`src/rtl/marquee_msg_loader.sv`:
```
// Marquee message loader: takes ASCII bytes over valid/ready, encodes them to
// active-low 7-seg patterns and commits a full frame to the scroller.
module marquee_msg_loader #(
    parameter int         NCHAR = 8,
    parameter logic [6:0] BLANK = 7'h7F
) (
    input  logic                 CLK,
    input  logic                 RST,
    input  logic                 CH_VALID,
    output logic                 CH_READY,
    input  logic [7:0]           CH_DATA,
    input  logic                 CH_LAST,
    output logic [7*NCHAR-1:0]   WORDS,
    output logic                 WORDS_LOAD,
    output logic                 TRUNC
);

    localparam int W  = 7 * NCHAR;
    localparam int IW = $clog2(NCHAR + 1);

    typedef enum logic {
        S_FILL,
        S_COMMIT
    } state_t;

    state_t          state_q, state_d;
    logic [IW-1:0]   idx_q, idx_d;
    logic [W-1:0]    shadow_q, shadow_d;
    logic [W-1:0]    words_q, words_d;
    logic            load_q, load_d;
    logic            trunc_q, trunc_d;
    logic            pend_q, pend_d;
    logic            accept;
    logic [6:0]      seg;

    function automatic logic [6:0] enc(input logic [7:0] c);
        logic [7:0] u;
        u = (c >= 8'h61 && c <= 8'h7A) ? c - 8'h20 : c;
        case (u)
            "0": enc = 7'h40;
            "1": enc = 7'h79;
            "2": enc = 7'h24;
            "3": enc = 7'h30;
            "4": enc = 7'h19;
            "5": enc = 7'h12;
            "6": enc = 7'h02;
            "7": enc = 7'h78;
            "8": enc = 7'h00;
            "9": enc = 7'h10;
            "A": enc = 7'h08;
            "B": enc = 7'h03;
            "C": enc = 7'h46;
            "D": enc = 7'h21;
            "E": enc = 7'h06;
            "F": enc = 7'h0E;
            "G": enc = 7'h42;
            "H": enc = 7'h09;
            "I": enc = 7'h79;
            "J": enc = 7'h61;
            "L": enc = 7'h47;
            "N": enc = 7'h2B;
            "O": enc = 7'h23;
            "P": enc = 7'h0C;
            "Q": enc = 7'h18;
            "R": enc = 7'h2F;
            "S": enc = 7'h12;
            "T": enc = 7'h07;
            "U": enc = 7'h41;
            "Y": enc = 7'h11;
            "Z": enc = 7'h24;
            "-": enc = 7'h3F;
            "_": enc = 7'h77;
            default: enc = BLANK;
        endcase
    endfunction

    assign seg        = enc(CH_DATA);
    assign CH_READY   = (state_q == S_FILL) && !RST;
    assign accept     = CH_VALID && CH_READY;
    assign WORDS      = words_q;
    assign WORDS_LOAD = load_q;
    assign TRUNC      = trunc_q;

    always_comb begin
        state_d  = state_q;
        idx_d    = idx_q;
        shadow_d = shadow_q;
        words_d  = words_q;
        load_d   = 1'b0;
        trunc_d  = trunc_q;
        pend_d   = pend_q;
        case (state_q)
            S_FILL: begin
                if (accept) begin
                    // Bytes past the last slot are dropped but remembered.
                    if (idx_q < IW'(NCHAR)) begin
                        for (int i = 0; i < NCHAR; i++) begin
                            if (idx_q == IW'(i)) begin
                                shadow_d[W-1-7*i -: 7] = seg;
                            end
                        end
                        idx_d = idx_q + 1'b1;
                    end else begin
                        pend_d = 1'b1;
                    end
                    if (CH_LAST) begin
                        state_d = S_COMMIT;
                    end
                end
            end
            S_COMMIT: begin
                words_d  = shadow_q;
                load_d   = 1'b1;
                trunc_d  = pend_q;
                shadow_d = {NCHAR{BLANK}};
                idx_d    = '0;
                pend_d   = 1'b0;
                state_d  = S_FILL;
            end
            default: state_d = S_FILL;
        endcase
    end

    always_ff @(posedge CLK) begin
        if (RST) begin
            state_q  <= S_FILL;
            idx_q    <= '0;
            shadow_q <= {NCHAR{BLANK}};
            words_q  <= {NCHAR{BLANK}};
            load_q   <= 1'b0;
            trunc_q  <= 1'b0;
            pend_q   <= 1'b0;
        end else begin
            state_q  <= state_d;
            idx_q    <= idx_d;
            shadow_q <= shadow_d;
            words_q  <= words_d;
            load_q   <= load_d;
            trunc_q  <= trunc_d;
            pend_q   <= pend_d;
        end
    end

endmodule
```
`config.mk`:
```
export PLATFORM = ihp-sg13g2
export DESIGN_NAME = marquee_msg_loader
export DESIGN_NICKNAME = d
export VERILOG_FILES = /design/src/rtl/marquee_msg_loader.sv
export SDC_FILE = /design/constraint.sdc
export NUM_CORES = 1
export LEC_CHECK = 0
export CELL_PAD_IN_SITES_DETAIL_PLACEMENT = 2
export CELL_PAD_IN_SITES_GLOBAL_PLACEMENT = 2
export CORE_MARGIN = 18
export CORE_UTILIZATION = 30
export DETAILED_ROUTE_END_ITERATION = 6
export DONT_BUFFER_PORTS = 1
export GPL_TIMING_DRIVEN = 0
export PLACE_DENSITY = 0.59
export SYNTH_ARGS = -nofsm -noshare
export SYNTH_HDL_FRONTEND = slang
export SYNTH_SLANG_ARGS = --single-unit
```
`constraint.sdc`:
```
create_clock -name CLK -period 1.55 [get_ports CLK]
set_clock_uncertainty 0.15 [all_clocks]
set_input_delay 0.3875 -clock CLK [delete_from_list [all_inputs] [get_ports CLK]]
set_output_delay 0.3875 -clock CLK [all_outputs]
set_load 0.1 [all_outputs]
```
# Word-level counts from Yosys, hierarchy flattened
# Memory sizes are Yosys's and may differ from the RTL's.
# Index checks and enable logic that the tools add are counted.
# Widths: inputs -> output; s select.
[word_totals] ff_bits=120 rom_bits=896 in_bits=12 elab_cells=77 n_memories=1
[classes] n_addsub=2 magnitude_cmp=3 n_eq_ne=18 n_mux=23 bitwise_logic=1 n_reduce_logical=15
[mem_list] memory="(name not given)" words=128 word_bits=7 rd=1 rd_clocked_by_memory_dff=0 write_ports=0 line="39" rtl="case (u)"
[op_table] cell="$mux 56" n=2
[op_table] cell="$pmux 56 s2" n=1
[op_table] cell="$mux 7" n=9
[op_table] cell="$reduce_and 3->1" n=8
[op_table] cell="$ne 2x1->1 const B" n=9
[op_table] cell="$eq 4x3->1 const B" n=4
[op_table] cell="$eq 4x2->1 const B" n=2
[op_table] cell="$ge 8x7->1 const B" n=1
[op_table] cell="$le 8x7->1 const B" n=1
[op_table] cell="$mux 4" n=2
[op_table] cell="$mux 8" n=1
[op_table] cell="$pmux 4 s2" n=1
[op_table] cell="$sub 8x6->8 const B" n=1
[op_table] cell="$mux 1" n=5
[op_table] cell="$add 4x1->4 const B" n=1
[op_table] cell="$eq 4x1->1 const B" n=1
[op_table] cell="$logic_not 4->1" n=1
[op_table] cell="$lt 4x4->1 const B" n=1
[op_table] cell="$ne 2x2->1 const B" n=2
[op_table] cell="$pmux 1 s2" n=2
[op_table] cell="$reduce_and 2->1" n=2
[op_table] cell="$logic_and 1x1->1" n=3
[op_table] cell="$logic_not 1->1" n=1
[op_table] cell="$not 1->1" n=1

# Depth between registers and ports, before layout
# Gate-level depths: netlist of run 1.
# An unclocked memory read counts as a cell.
[depth] ltp_word=9 mapped_depth=8 mapped_depth_nobuf=5

# Least setup slack after synthesis of run 1
# No wires, ideal clock.
[synth_timing] kind="in2out" start="in RST" end="out CH_READY" arrival_ns=1.025 setup_slack_ns=-0.012 path_stages=5 n_path_buf=3 cell_sequence="buf_2 or2_1 buf_4 inv_1 buf_2"
[synth_via] elab_chain_len=2
[synth_rtl] element="from (decl)" line="8" rtl="input logic RST,"
[synth_rtl] element="$logic_not 1->1" line="78" rtl="assign CH_READY = (state_q == S_FILL) && !RST;"
[synth_rtl] element="$logic_and 1x1->1" line="78"
[synth_rtl] element="to (decl)" line="10" rtl="output logic CH_READY,"
# Every way passes these cells.

# Worst setup path after layout of run 1
[layout_timing] start="reg state_q" end="reg shadow_q[17]"
[layout_via] elab_chain_len=5 word_cells_on_any_way=8 classes_between="eq/ne: 3; mux: 1; bitwise: 1; reduce/logical: 3"
[layout_rtl] element="from (decl)" line="26" rtl="state_t state_q, state_d;"
[layout_rtl] element="from (signal assigned)" line="134" rtl="state_q <= state_d;"
[layout_rtl] element="$not 1->1"
[layout_rtl] element="$logic_and 1x1->1" line="78"
[layout_rtl] element="$logic_and 1x1->1" line="79" rtl="assign accept = CH_VALID && CH_READY;"
[layout_rtl] element="$ne 2x2->1 (no source line)"
[layout_rtl] element="$reduce_and 3->1 (no source line)"
[layout_rtl] element="to (signal assigned)" line="128" rtl="shadow_q <= {NCHAR{BLANK}};"
[layout_rtl] element="to (signal assigned)" line="136" rtl="shadow_q <= shadow_d;"
[layout_rtl] element="to (decl)" line="28" rtl="logic [W-1:0] shadow_q, shadow_d;"
# Several ways; a longest one is shown, not always the timed one.
# A chain may end at the register's enable or synchronous reset.

==> run summary, run 1 <==
Status: finished with violations
Failing checks: max-fanout violations
Sequential power share: 0.448
Final Hold Fails: 0
Fin crit share: 0.970
WHS: 0.0166 ns
Sw Pwr: 0.00155 W
Unrepaired setup endpoints after global routing: yes
Initial antenna violation count: 0
Post-DP HPWL: 20.5 mm
Aggregate global routing overflow: 0
Slew headroom: 0.808
Vias/cell: 5.70
Share of layout cells above drive strength 1: 0.142
Arr. time, crit path: 1.60 ns
Synthesized instance count: 589
Routed WL: 27.5 mm
Remaining DRCs: 0
Area grow syn2layout: 27.8%
1st-pass router iterations: 4
Sw Share: 0.179
Netlist cell types: 35
Actual slew at the worst max-slew pin: 0.481 ns
Die Y: 227 um
Site Rows: 50
I/O pins: 71
Fmax: 665 MHz
Syn Std Cell Area: 11000 um^2
Crit end category: flip-flop
WL Metal4: 284 um
Critical path required time: 1.64 ns
GPL Wtd Cong: 0.471
Core ar.: 36000 um^2
Final setup violation count: 0
Final Non-Filler Cells: 818
CTS Sinks: 120
Seq/Total Area, Yosys: 0.536
Routed Antenna Nets: 0
#FFs+latches synth: 120
Length of routed Metal3 wiring: 12.2 mm
DR top layer: Metal4
Vias in the first global route: 5293
# diodes: 0
Initial Util: 0.304
Total GRT Usage: 0.0730
Root buffer cell: buf_8
Avg Cell Area, Syn: 18.6 um^2
H-tree depth: 5
Pleak: 1450 nW
Combinational share of power: 0.054
PortBufs: 0
Cells on Worst Hold Path: 2
Worst reg2reg path depth: 9
Skew-Pair Late Insertion Delay: 0.37 ns
Power Internal: 0.00709 W
Cells after DPL: 749
Power density over the cells: 617 nW/um^2
Bufs on Longest Clock Path: 3
Maximum VDD drop: 17000 uV
Max-fanout violation count: 1
First-pass GRT wire length: 41.3 mm
HP Class: in2reg
Detailed-routing wirelength on Metal2: 15.0 mm
Nets: 824
Num CTS Buffers: 49
Clock Pin Slew Worst Setup and Hold Paths: 0.02 ns
Via Count: 4661
Clock power share: 0.498
Period minus WS final: 1.50 ns
Slew Limit Fails: 0
Largest net degree at the start of global routing: 17
Max FO, Critical Path: 8
Warnings from Yosys: 1
Die W: 227 um
Startpoint Class: flip-flop
First DRT Iteration DRCs: 244
WL/cell: 33.6 um
Critical path class: reg2reg
DIE AREA: 51600 um^2
Max_cap viols: 0
Final Power: 0.00864 W
# Taps: 0
CTS tree: built
[path summary, 6_finish.rpt]
| kind | slack (ns) | endpoint | from |
|---|---|---|---|
| worst min register to register | 0.14 | pend_q | pend_q |
| worst min-delay path | 0.02 | idx_q[3] | CH_VALID |
| worst max register to register | 0.05 | shadow_q[17] | state_q |
| worst max-delay path | 0.05 | shadow_q[17] | state_q |
[flip-flops by register name, summed over array words and instances, names as in the netlist]
name	count
WORDS_LOAD	1
shadow_q	56
TRUNC	1
idx_q	4
WORDS	56
pend_q	1
state_q	1
[synthesized netlist by cell type, drive strengths merged]
library cell | n | area, um^2
inv | 17 | 94.3
nand3b | 3 | 38.1
and3 | 3 | 38.1
a21o | 25 | 318
and4 | 1 | 14.5
or2 | 60 | 544
nor3 | 17 | 154
nand2b | 24 | 218
buf | 55 | 602
xnor2 | 1 | 14.5
dfrbpq | 120 | 5880
xor2 | 2 | 29.0
nor2 | 18 | 131
nor2b | 17 | 161
tiehi | 1 | 7.26
nor4 | 4 | 54.4
mux2 | 68 | 1230
nand2 | 25 | 181
a21oi | 36 | 332
nand3 | 9 | 81.6
or4 | 1 | 14.5
and2 | 11 | 99.8
nand4 | 9 | 98.0
a22oi | 7 | 75.9
or3 | 2 | 25.4
a221oi | 8 | 116
o21ai | 45 | 408
[cells by family after synthesis]
| kind of cell | share of synthesized area |
|---|---|
| simple gates | 0.169 |
| compound gates | 0.114 |
| flops | 0.536 |
| buf+inv | 0.0635 |
| mux | 0.113 |
| xor+xnor | 0.00397 |
| other cells | 0.000662 |
[placed cells by master (no fill, tap or decap), types with 13 or more instances in the layout]
cell type	count
buf_4	13
nor2b_1	14
buf_16	19
nand2_1	24
buf_2	31
inv_1	21
nor3_1	16
a21oi_1	35
a21o_1	25
mux2_1	68
tiehi	120
or2_1	59
dfrbpq_1	119
nand2b_1	24
buf_1	52
buf_8	39
nor2_1	18
o21ai_1	45
[area by class of cell]
cell class	instances	area, um^2
plain buffers	52	599
clock buffers	49	1500
clock inverters	8	43.5
fillers	2392	22000
inverters	17	127
multi-input cells	396	4410
flip-flops and latches	120	5880
tie cells	120	871
repair buffers	56	575
[worst max-delay path: stages, from the launching register on]
cell and delay, ns:
dfrbpq_2 0.19, or2_2 0.17, buf_16 0.09, buf_2 0.12
or3_1 0.17, buf_2 0.10, buf_2 0.14, nand3_1 0.07
nor2b_1 0.13, o21ai_1 0.07
[metal layers]
layer / GRT usage / up-vias
Metal3: 0.118 / 22
Metal1: - / 2461
Metal2: 0.181 / 2178
Metal4: 0 / 0
Metal5: 0 / -
[stage by stage]
step | util | setup TNS [ns] | setup WS [ns] | area (um^2)
after floorplan | - | 0 | 0.0462 | 11800
after global placement | 0.329 | -6.30 | -0.267 | 11800
after detailed placement | 0.337 | -30.19 | -0.940 | 12100
after CTS | 0.389 | -0.0553 | -0.0553 | 14000
after global routing | 0.389 | -0.0525 | -0.0233 | 14000
final | 0.389 | 0 | 0.0460 | 14000
[power by group through the flow]
stage,logic [W],registers (W),clock network [W]
4_1_cts,0.000472,0.00387,0.00436
2_1_floorplan,0.000293,0.00389,0
6_report,0.000469,0.00387,0.00430
3_5_place_dp,0.000428,0.00390,0
3_3_place_gp,0.000394,0.00390,0
5_1_grt,0.000523,0.00387,0.00455
[repair_timing]
item | 4_1_cts | 5_1_grt
pin swaps | 4 | 5
setup buffers | 8 | 4
gates resized for setup | 29 | 16
endpoints found under the hold margin | 2 | 0
setup endpoints to repair | 60 | 56
cloned | 0 | 0
hold buffers | 3 | 0
Note: power is estimated with default switching activity, not from simulation.
==> run 2, diff against run 1 <==
Settings changed: CORE_MARGIN 18 to default.
==> run summary, run 2 (synthesis results as in run 1) <==
Die Y: 226 um (-0.44%)
Slew Limit Fails: 0 (unchanged)
Nets: 824 (unchanged)
Via Count: 4643 (-0.39%)
Cells after DPL: 749 (unchanged)
Maximum VDD drop: 6970 uV (-59%)
Area grow syn2layout: 28.1%
Post-DP HPWL: 20.9 mm (+2.1%)
# Taps: 0 (unchanged)
Slew headroom: 0.807 (-0.000982)
Total GRT Usage: 0.0740 (+0.00106)
Worst R2R End: shadow_q[17]
Final Power: 0.00864 W (about the same)
Arr. time, crit path: 1.57 ns (-0.03 ns)
Crit path largest cell delay: 0.19 ns (about the same)
Max FO, Critical Path: 8 (unchanged)
Critical path required time: 1.64 ns (about the same)
Routed Antenna Nets: 0 (unchanged)
Power density over the cells: 615 nW/um^2 (-0.28%)
Pleak: 1440 nW (-0.21%)
CTS tree: built
Vias in the first global route: 5249 (-0.83%)
Worst path slowest cell: dfrbpq_2
Status: finished with violations
Aggregate global routing overflow: 0 (unchanged)
HP Class: in2reg
Cell mode on critical path: buf_2
First DRT Iteration DRCs: 229 (-6.1%)
WHS: 0.0187 ns (+0.00208 ns)
First-pass GRT wire length: 41.4 mm (+0.23%)
Length of routed Metal3 wiring: 12.2 mm (about the same)
Crit end category: flip-flop
Critical path's top delay family: simple AND/OR/NAND/NOR gates
Root buffer cell: buf_8
DIE AREA: 51200 um^2 (-0.88%)
Largest net degree at the start of global routing: 17 (unchanged)
Place WS: -0.922 ns (+0.0179 ns)
Routed WL: 28.0 mm (+2.0%)
Remaining DRCs: 0 (unchanged)
Critical path class: reg2reg
H-tree depth: 5 (unchanged)
PortBufs: 0 (unchanged)
Max_cap viols: 0 (unchanged)
Site Rows: 50 (unchanged)
Most frequent cells in the layout: tiehi (120), dfrbpq_1 (119), mux2_1 (68)
Vias/cell: 5.63 (-1.2%)
Worst Setup SP: state_q
Failing checks: max-fanout violations
Detailed-routing wirelength on Metal2: 15.6 mm (+4.0%)
Bufs on Longest Clock Path: 3 (unchanged)
Num CTS Buffers: 49 (unchanged)
Startpoint Class: flip-flop
Final setup margin: 0.0685 ns (+0.0225 ns)
Flop-to-flop setup slack: 0.07 ns (+0.02 ns)
Most common cell after layout, fill and taps aside: tiehi
Share of layout cells above drive strength 1: 0.139 (-0.00244)
Clock Pin Slew Worst Setup and Hold Paths: 0.02 ns (about the same)
Initial Util: 0.304 (unchanged)
Worst reg2reg path depth: 9 (unchanged)
WL Metal4: 252 um (-11%)
CTS Sinks: 120 (unchanged)
Crit path cell chain: or2_2 > buf_16 > buf_2 > or3_1 > buf_2 > buf_4 > nand3_1 > nor2b_1 > o21ai_1
Final setup violation count: 0 (unchanged)
Final Hold Fails: 0 (unchanged)
Die W: 226 um (-0.44%)
Buf/Inv on CP: 4 (unchanged)
Initial antenna violation count: 0 (unchanged)
Skew-Pair Late Insertion Delay: 0.37 ns (about the same)
Core ar.: 36000 um^2 (unchanged)
WL/cell: 34.0 um (+1.2%)
Fmax: 675 MHz (+1.5%)
1st-pass router iterations: 4 (unchanged)
GPL Wtd Cong: 0.471 (+0.13%)
R2r startpoint: state_q
Period minus WS final: 1.48 ns (-0.0225 ns)
Worst setup path endpoint: shadow_q[17]
Final Non-Filler Cells: 825 (+0.86%)
Actual slew at the worst max-slew pin: 0.484 ns (+0.00246 ns)
I/O pins: 71 (unchanged)
Max-fanout violation count: 1 (unchanged)
Critical Path Stages: 9 (unchanged)
Fin crit share: 0.956 (-0.0145)
==> run 2: changes by cell type in the layout (fill, tap and decap cells not counted), sizes merged <==
cell | previous run | this run
antennanp | 0 | 7
==> run 2: power by group <==
part | internal [W] | switching (W) | total (W)
Clock | 0.00307 | 0.00123 | 0.00430
Sequential | 0.00384 | 0.0000342 | 0.00387
Combinational | 0.000185 | 0.000286 | 0.000471
Total | 0.00709 | 0.00155 | 0.00864
==> run 2: worst min-delay path by stage <==
stage                     startpoint       end  depth (start not counted)
after floorplan               pend_q    pend_q                          2
after global placement        pend_q    pend_q                          2
after detailed placement      pend_q    pend_q                          2
after CTS                   CH_VALID  idx_q[3]                          2
after global routing        CH_VALID  idx_q[3]                          2
final                       CH_VALID  idx_q[3]                          2
==> run 2: repair_timing <==
| action | 4_1_cts | 5_1_grt |
|---|---|---|
| pin swaps | 5 | 4 |
| endpoints found under the setup margin | 71 | 55 |
| hold buffers | 3 | 0 |
| gates resized for setup | 30 | 18 |
| endpoints found under the hold margin | 2 | 0 |
| setup buffers | 6 | 5 |
==> run 2: area by class of cell <==
class                      count  area (um^2)
antenna                        7         38.1
inverter                      17          127
timing repair buffer          55          577
sequential                   120         5880
clock inverter                 8         43.5
buffer                        53          606
tie                          120          871
clock buffer                  49         1500
fill                        2392        22000
multi-input combinational    396         4400
==> run 2: worst register-to-register path: cells and delay by family, from the launching register on <==
family          cells  stage delay (ns)
compound gates      1             0.07
buf+inv             4             0.42
simple gates        4             0.53
flops               1             0.19
==> run 2: metrics by stage <==
| stage | instance area (um^2) | TNS, ns | util |
|---|---|---|---|
| finish | 14000 | 0 | 0.390 |
| global route | 14000 | -0.00224 | 0.389 |
| CTS | 14000 | -0.0402 | 0.388 |
| detailed placement | 12100 | -31.10 | 0.337 |
| global placement | 11800 | -6.33 | 0.329 |
| floorplan | 11800 | 0 | - |
==> run 2: per-layer routing <==
layer,global-route usage,share of wire
Metal5,0,0
Metal4,0.000429,0.0090
Metal3,0.116,0.44
Metal2,0.188,0.56
==> run 3, diff against run 2 <==
--- a/config.mk
+++ b/config.mk
@@ -9,3 +9,4 @@
 export CELL_PAD_IN_SITES_GLOBAL_PLACEMENT = 2
-export CORE_UTILIZATION = 30
+export CORE_MARGIN = 18
+export CORE_UTILIZATION = 43
 export DETAILED_ROUTE_END_ITERATION = 6
@@ -13,3 +14,3 @@
 export GPL_TIMING_DRIVEN = 0
-export PLACE_DENSITY = 0.59
+export PLACE_DENSITY = 0.8
 export SYNTH_ARGS = -nofsm -noshare
--- a/constraint.sdc
+++ b/constraint.sdc
@@ -4,2 +4,2 @@
 set_output_delay 0.3875 -clock CLK [all_outputs]
-set_load 0.1 [all_outputs]
+set_load 0.05 [all_outputs]
==> run summary, run 3 (synthesis results as in run 1) <==
Remaining DRCs: 0 (unchanged)
R2r startpoint: state_q
Most common cell after layout, fill and taps aside: tiehi
Routed Antenna Nets: 0 (unchanged)
Failing checks: max-fanout violations
Grt Metal4 use: 0.00543 (+0.00500)
Pleak: 799 nW (-45%)
Grt Metal2 use: 0.264 (+0.0767)
Vias/cell: 6.12 (+8.8%)
Max-fanout violation count: 1 (unchanged)
Via Count: 5016 (+8.0%)
Critical path class: in2reg
Worst R2R End: shadow_q[41]
1st-pass router iterations: 4 (unchanged)
HP Class: in2reg
GPL Wtd Cong: 0.492 (+4.3%)
Fin crit share: 0.972 (+0.0159)
Critical path required time: 1.65 ns (about the same)
Fmax: 664 MHz (-1.6%)
Root buffer cell: buf_8
I/O pins: 71 (unchanged)
Detailed-routing wirelength on Metal2: 15.8 mm (+1.4%)
Die W: 196 um (-13%)
Crit end category: flip-flop
Vias in the first global route: 5398 (+2.8%)
H-tree depth: 5 (unchanged)
Power density over the cells: 614 nW/um^2 (-0.13%)
Most frequent cells in the layout: tiehi (120), dfrbpq_1 (119), mux2_1 (68)
Final Non-Filler Cells: 819 (-0.73%)
Nets: 825 (+0.12%)
First DRT Iteration DRCs: 308 (+34%)
Status: finished with violations
WL Metal4: 880 um (+250%)
Area grow syn2layout: 28.6%
Initial Util: 0.433 (+0.129)
Slew Limit Fails: 0 (unchanged)
Place WS: -0.703 ns (+0.219 ns)
Worst reg2reg path depth: 9 (unchanged)
Routed WL: 28.2 mm (+0.72%)
CTS Sinks: 120 (unchanged)
Actual slew at the worst max-slew pin: 0.339 ns (-0.144 ns)
Total GRT Usage: 0.0999 (+0.0259)
Final setup margin: 0.0438 ns (-0.0247 ns)
Cells on Worst Hold Path: 2 (unchanged)
GRT busiest layer: Metal2
Startpoint Class: input port
Final Hold Fails: 0 (unchanged)
Slew headroom: 0.865 (+0.0575)
WL/cell: 34.5 um (+1.5%)
Final setup violation count: 0 (unchanged)
Aggregate global routing overflow: 0 (unchanged)
Die Y: 196 um (-13%)
Share of layout cells above drive strength 1: 0.153 (+0.0133)
Largest net degree at the start of global routing: 17 (unchanged)
Max FO, Critical Path: 8 (unchanged)
Initial antenna violation count: 0 (unchanged)
Min-delay src: CH_VALID
Post-DP HPWL: 19.9 mm (-5.0%)
Metal3 Usage GRT: 0.145 (+0.0289)
Period minus WS final: 1.51 ns (+0.0247 ns)
Arr. time, crit path: 1.61 ns (+0.04 ns)
Num CTS Buffers: 49 (unchanged)
Maximum VDD drop: 8350 uV (+20%)
First-pass GRT wire length: 42.5 mm (+2.6%)
Skew-Pair Late Insertion Delay: 0.38 ns (about the same)
Unrepaired setup endpoints after global routing: yes
CTS tree: built
Cells after DPL: 749 (unchanged)
# diodes: 0 (-7)
Bufs on Longest Clock Path: 3 (unchanged)
# Taps: 0 (unchanged)
Length of routed Metal3 wiring: 11.5 mm (-5.7%)
Core ar.: 25300 um^2 (-30%)
DIE AREA: 38300 um^2 (-25%)
Site Rows: 42 (-16%)
Max_cap viols: 0 (unchanged)
Flop-to-flop setup slack: 0.07 ns (about the same)
Clock Pin Slew Worst Setup and Hold Paths: 0.02 ns (about the same)
PortBufs: 0 (unchanged)
WHS Endpoint: idx_q[3]
FILL cells: 1466 (-39%)
-- run 3: cell types whose count changed in the layout (fill, tap and decap cells not counted), moves of 2 or more --
cell,delta
antennanp,-7
buf_1,-4
a21oi_1,-2
a21oi_2,+2
buf_2,+2
buf_8,+2
-- run 3: how the worst max path moves through the flow --
stage | startpoint | endpoint | slack (ns) | depth (start not counted)
floorplan | RST | CH_READY | 0.06 | 5
detailed placement | RST | shadow_q[44] | -0.70 | 9
CTS | state_q | CH_READY | -0.05 | 6
global placement | RST | CH_READY | -0.25 | 5
global route | state_q | CH_READY | -0.02 | 4
finish | CH_DATA[2] | shadow_q[41] | 0.04 | 10
-- run 3: power breakdown --
part	switching, W	internal, W
Sequential	0.0000251	0.00384
Combinational	0.000296	0.000190
Clock	0.00124	0.00307
-- run 3: final cells by class --
class                           count  area (um^2)  share of cell area
Sequential cell                   120         5880               0.417
Multi-Input combinational cell    396         4440               0.315
Clock buffer                       49         1500               0.107
Tie cell                          120          871              0.0618
Timing Repair Buffer               57          624              0.0443
Buffer                             52          610              0.0432
Inverter                           17          127             0.00901
Clock inverter                      8         43.5             0.00309
-- run 3: worst max-delay path: stages --
cell and delay [ns]:
buf_4 0.07, buf_2 0.12, buf_2 0.11, buf_2 0.14
nand3_1 0.16, and2_1 0.11, a221oi_1 0.17, buf_4 0.18
buf_8 0.09, a21oi_1 0.07
-- run 3: routing by layer --
metal,up-vias,share of wire
Metal1,2465,-
Metal5,-,0.0016
Metal2,2448,0.56
Metal4,3,0.031
Metal3,100,0.41
-- run 3: per-stage QoR --
step           instance area, um^2   util  hold WS [ns]  power, W  setup TNS [ns]
5_1_grt                      14100  0.557       0.00735   0.00893         -0.0348
4_1_cts                      13900  0.551        0.0124   0.00868         -0.0467
2_1_floorplan                11800      -         0.112   0.00417               0
3_5_place_dp                 12100  0.479         0.153   0.00431          -30.47
3_3_place_gp                 11800  0.468         0.149   0.00426           -4.68
6_report                     14100  0.557        0.0252   0.00866               0
-- run 3: what timing repair did --
action | in CTS | in global routing
gates resized for setup | 31 | 30
hold buffers | 3 | 0
setup buffers | 4 | 9
cloned | 0 | 0
pin swaps | 3 | 9
setup endpoints to repair | 70 | 66
hold endpoints to repair | 2 | 0
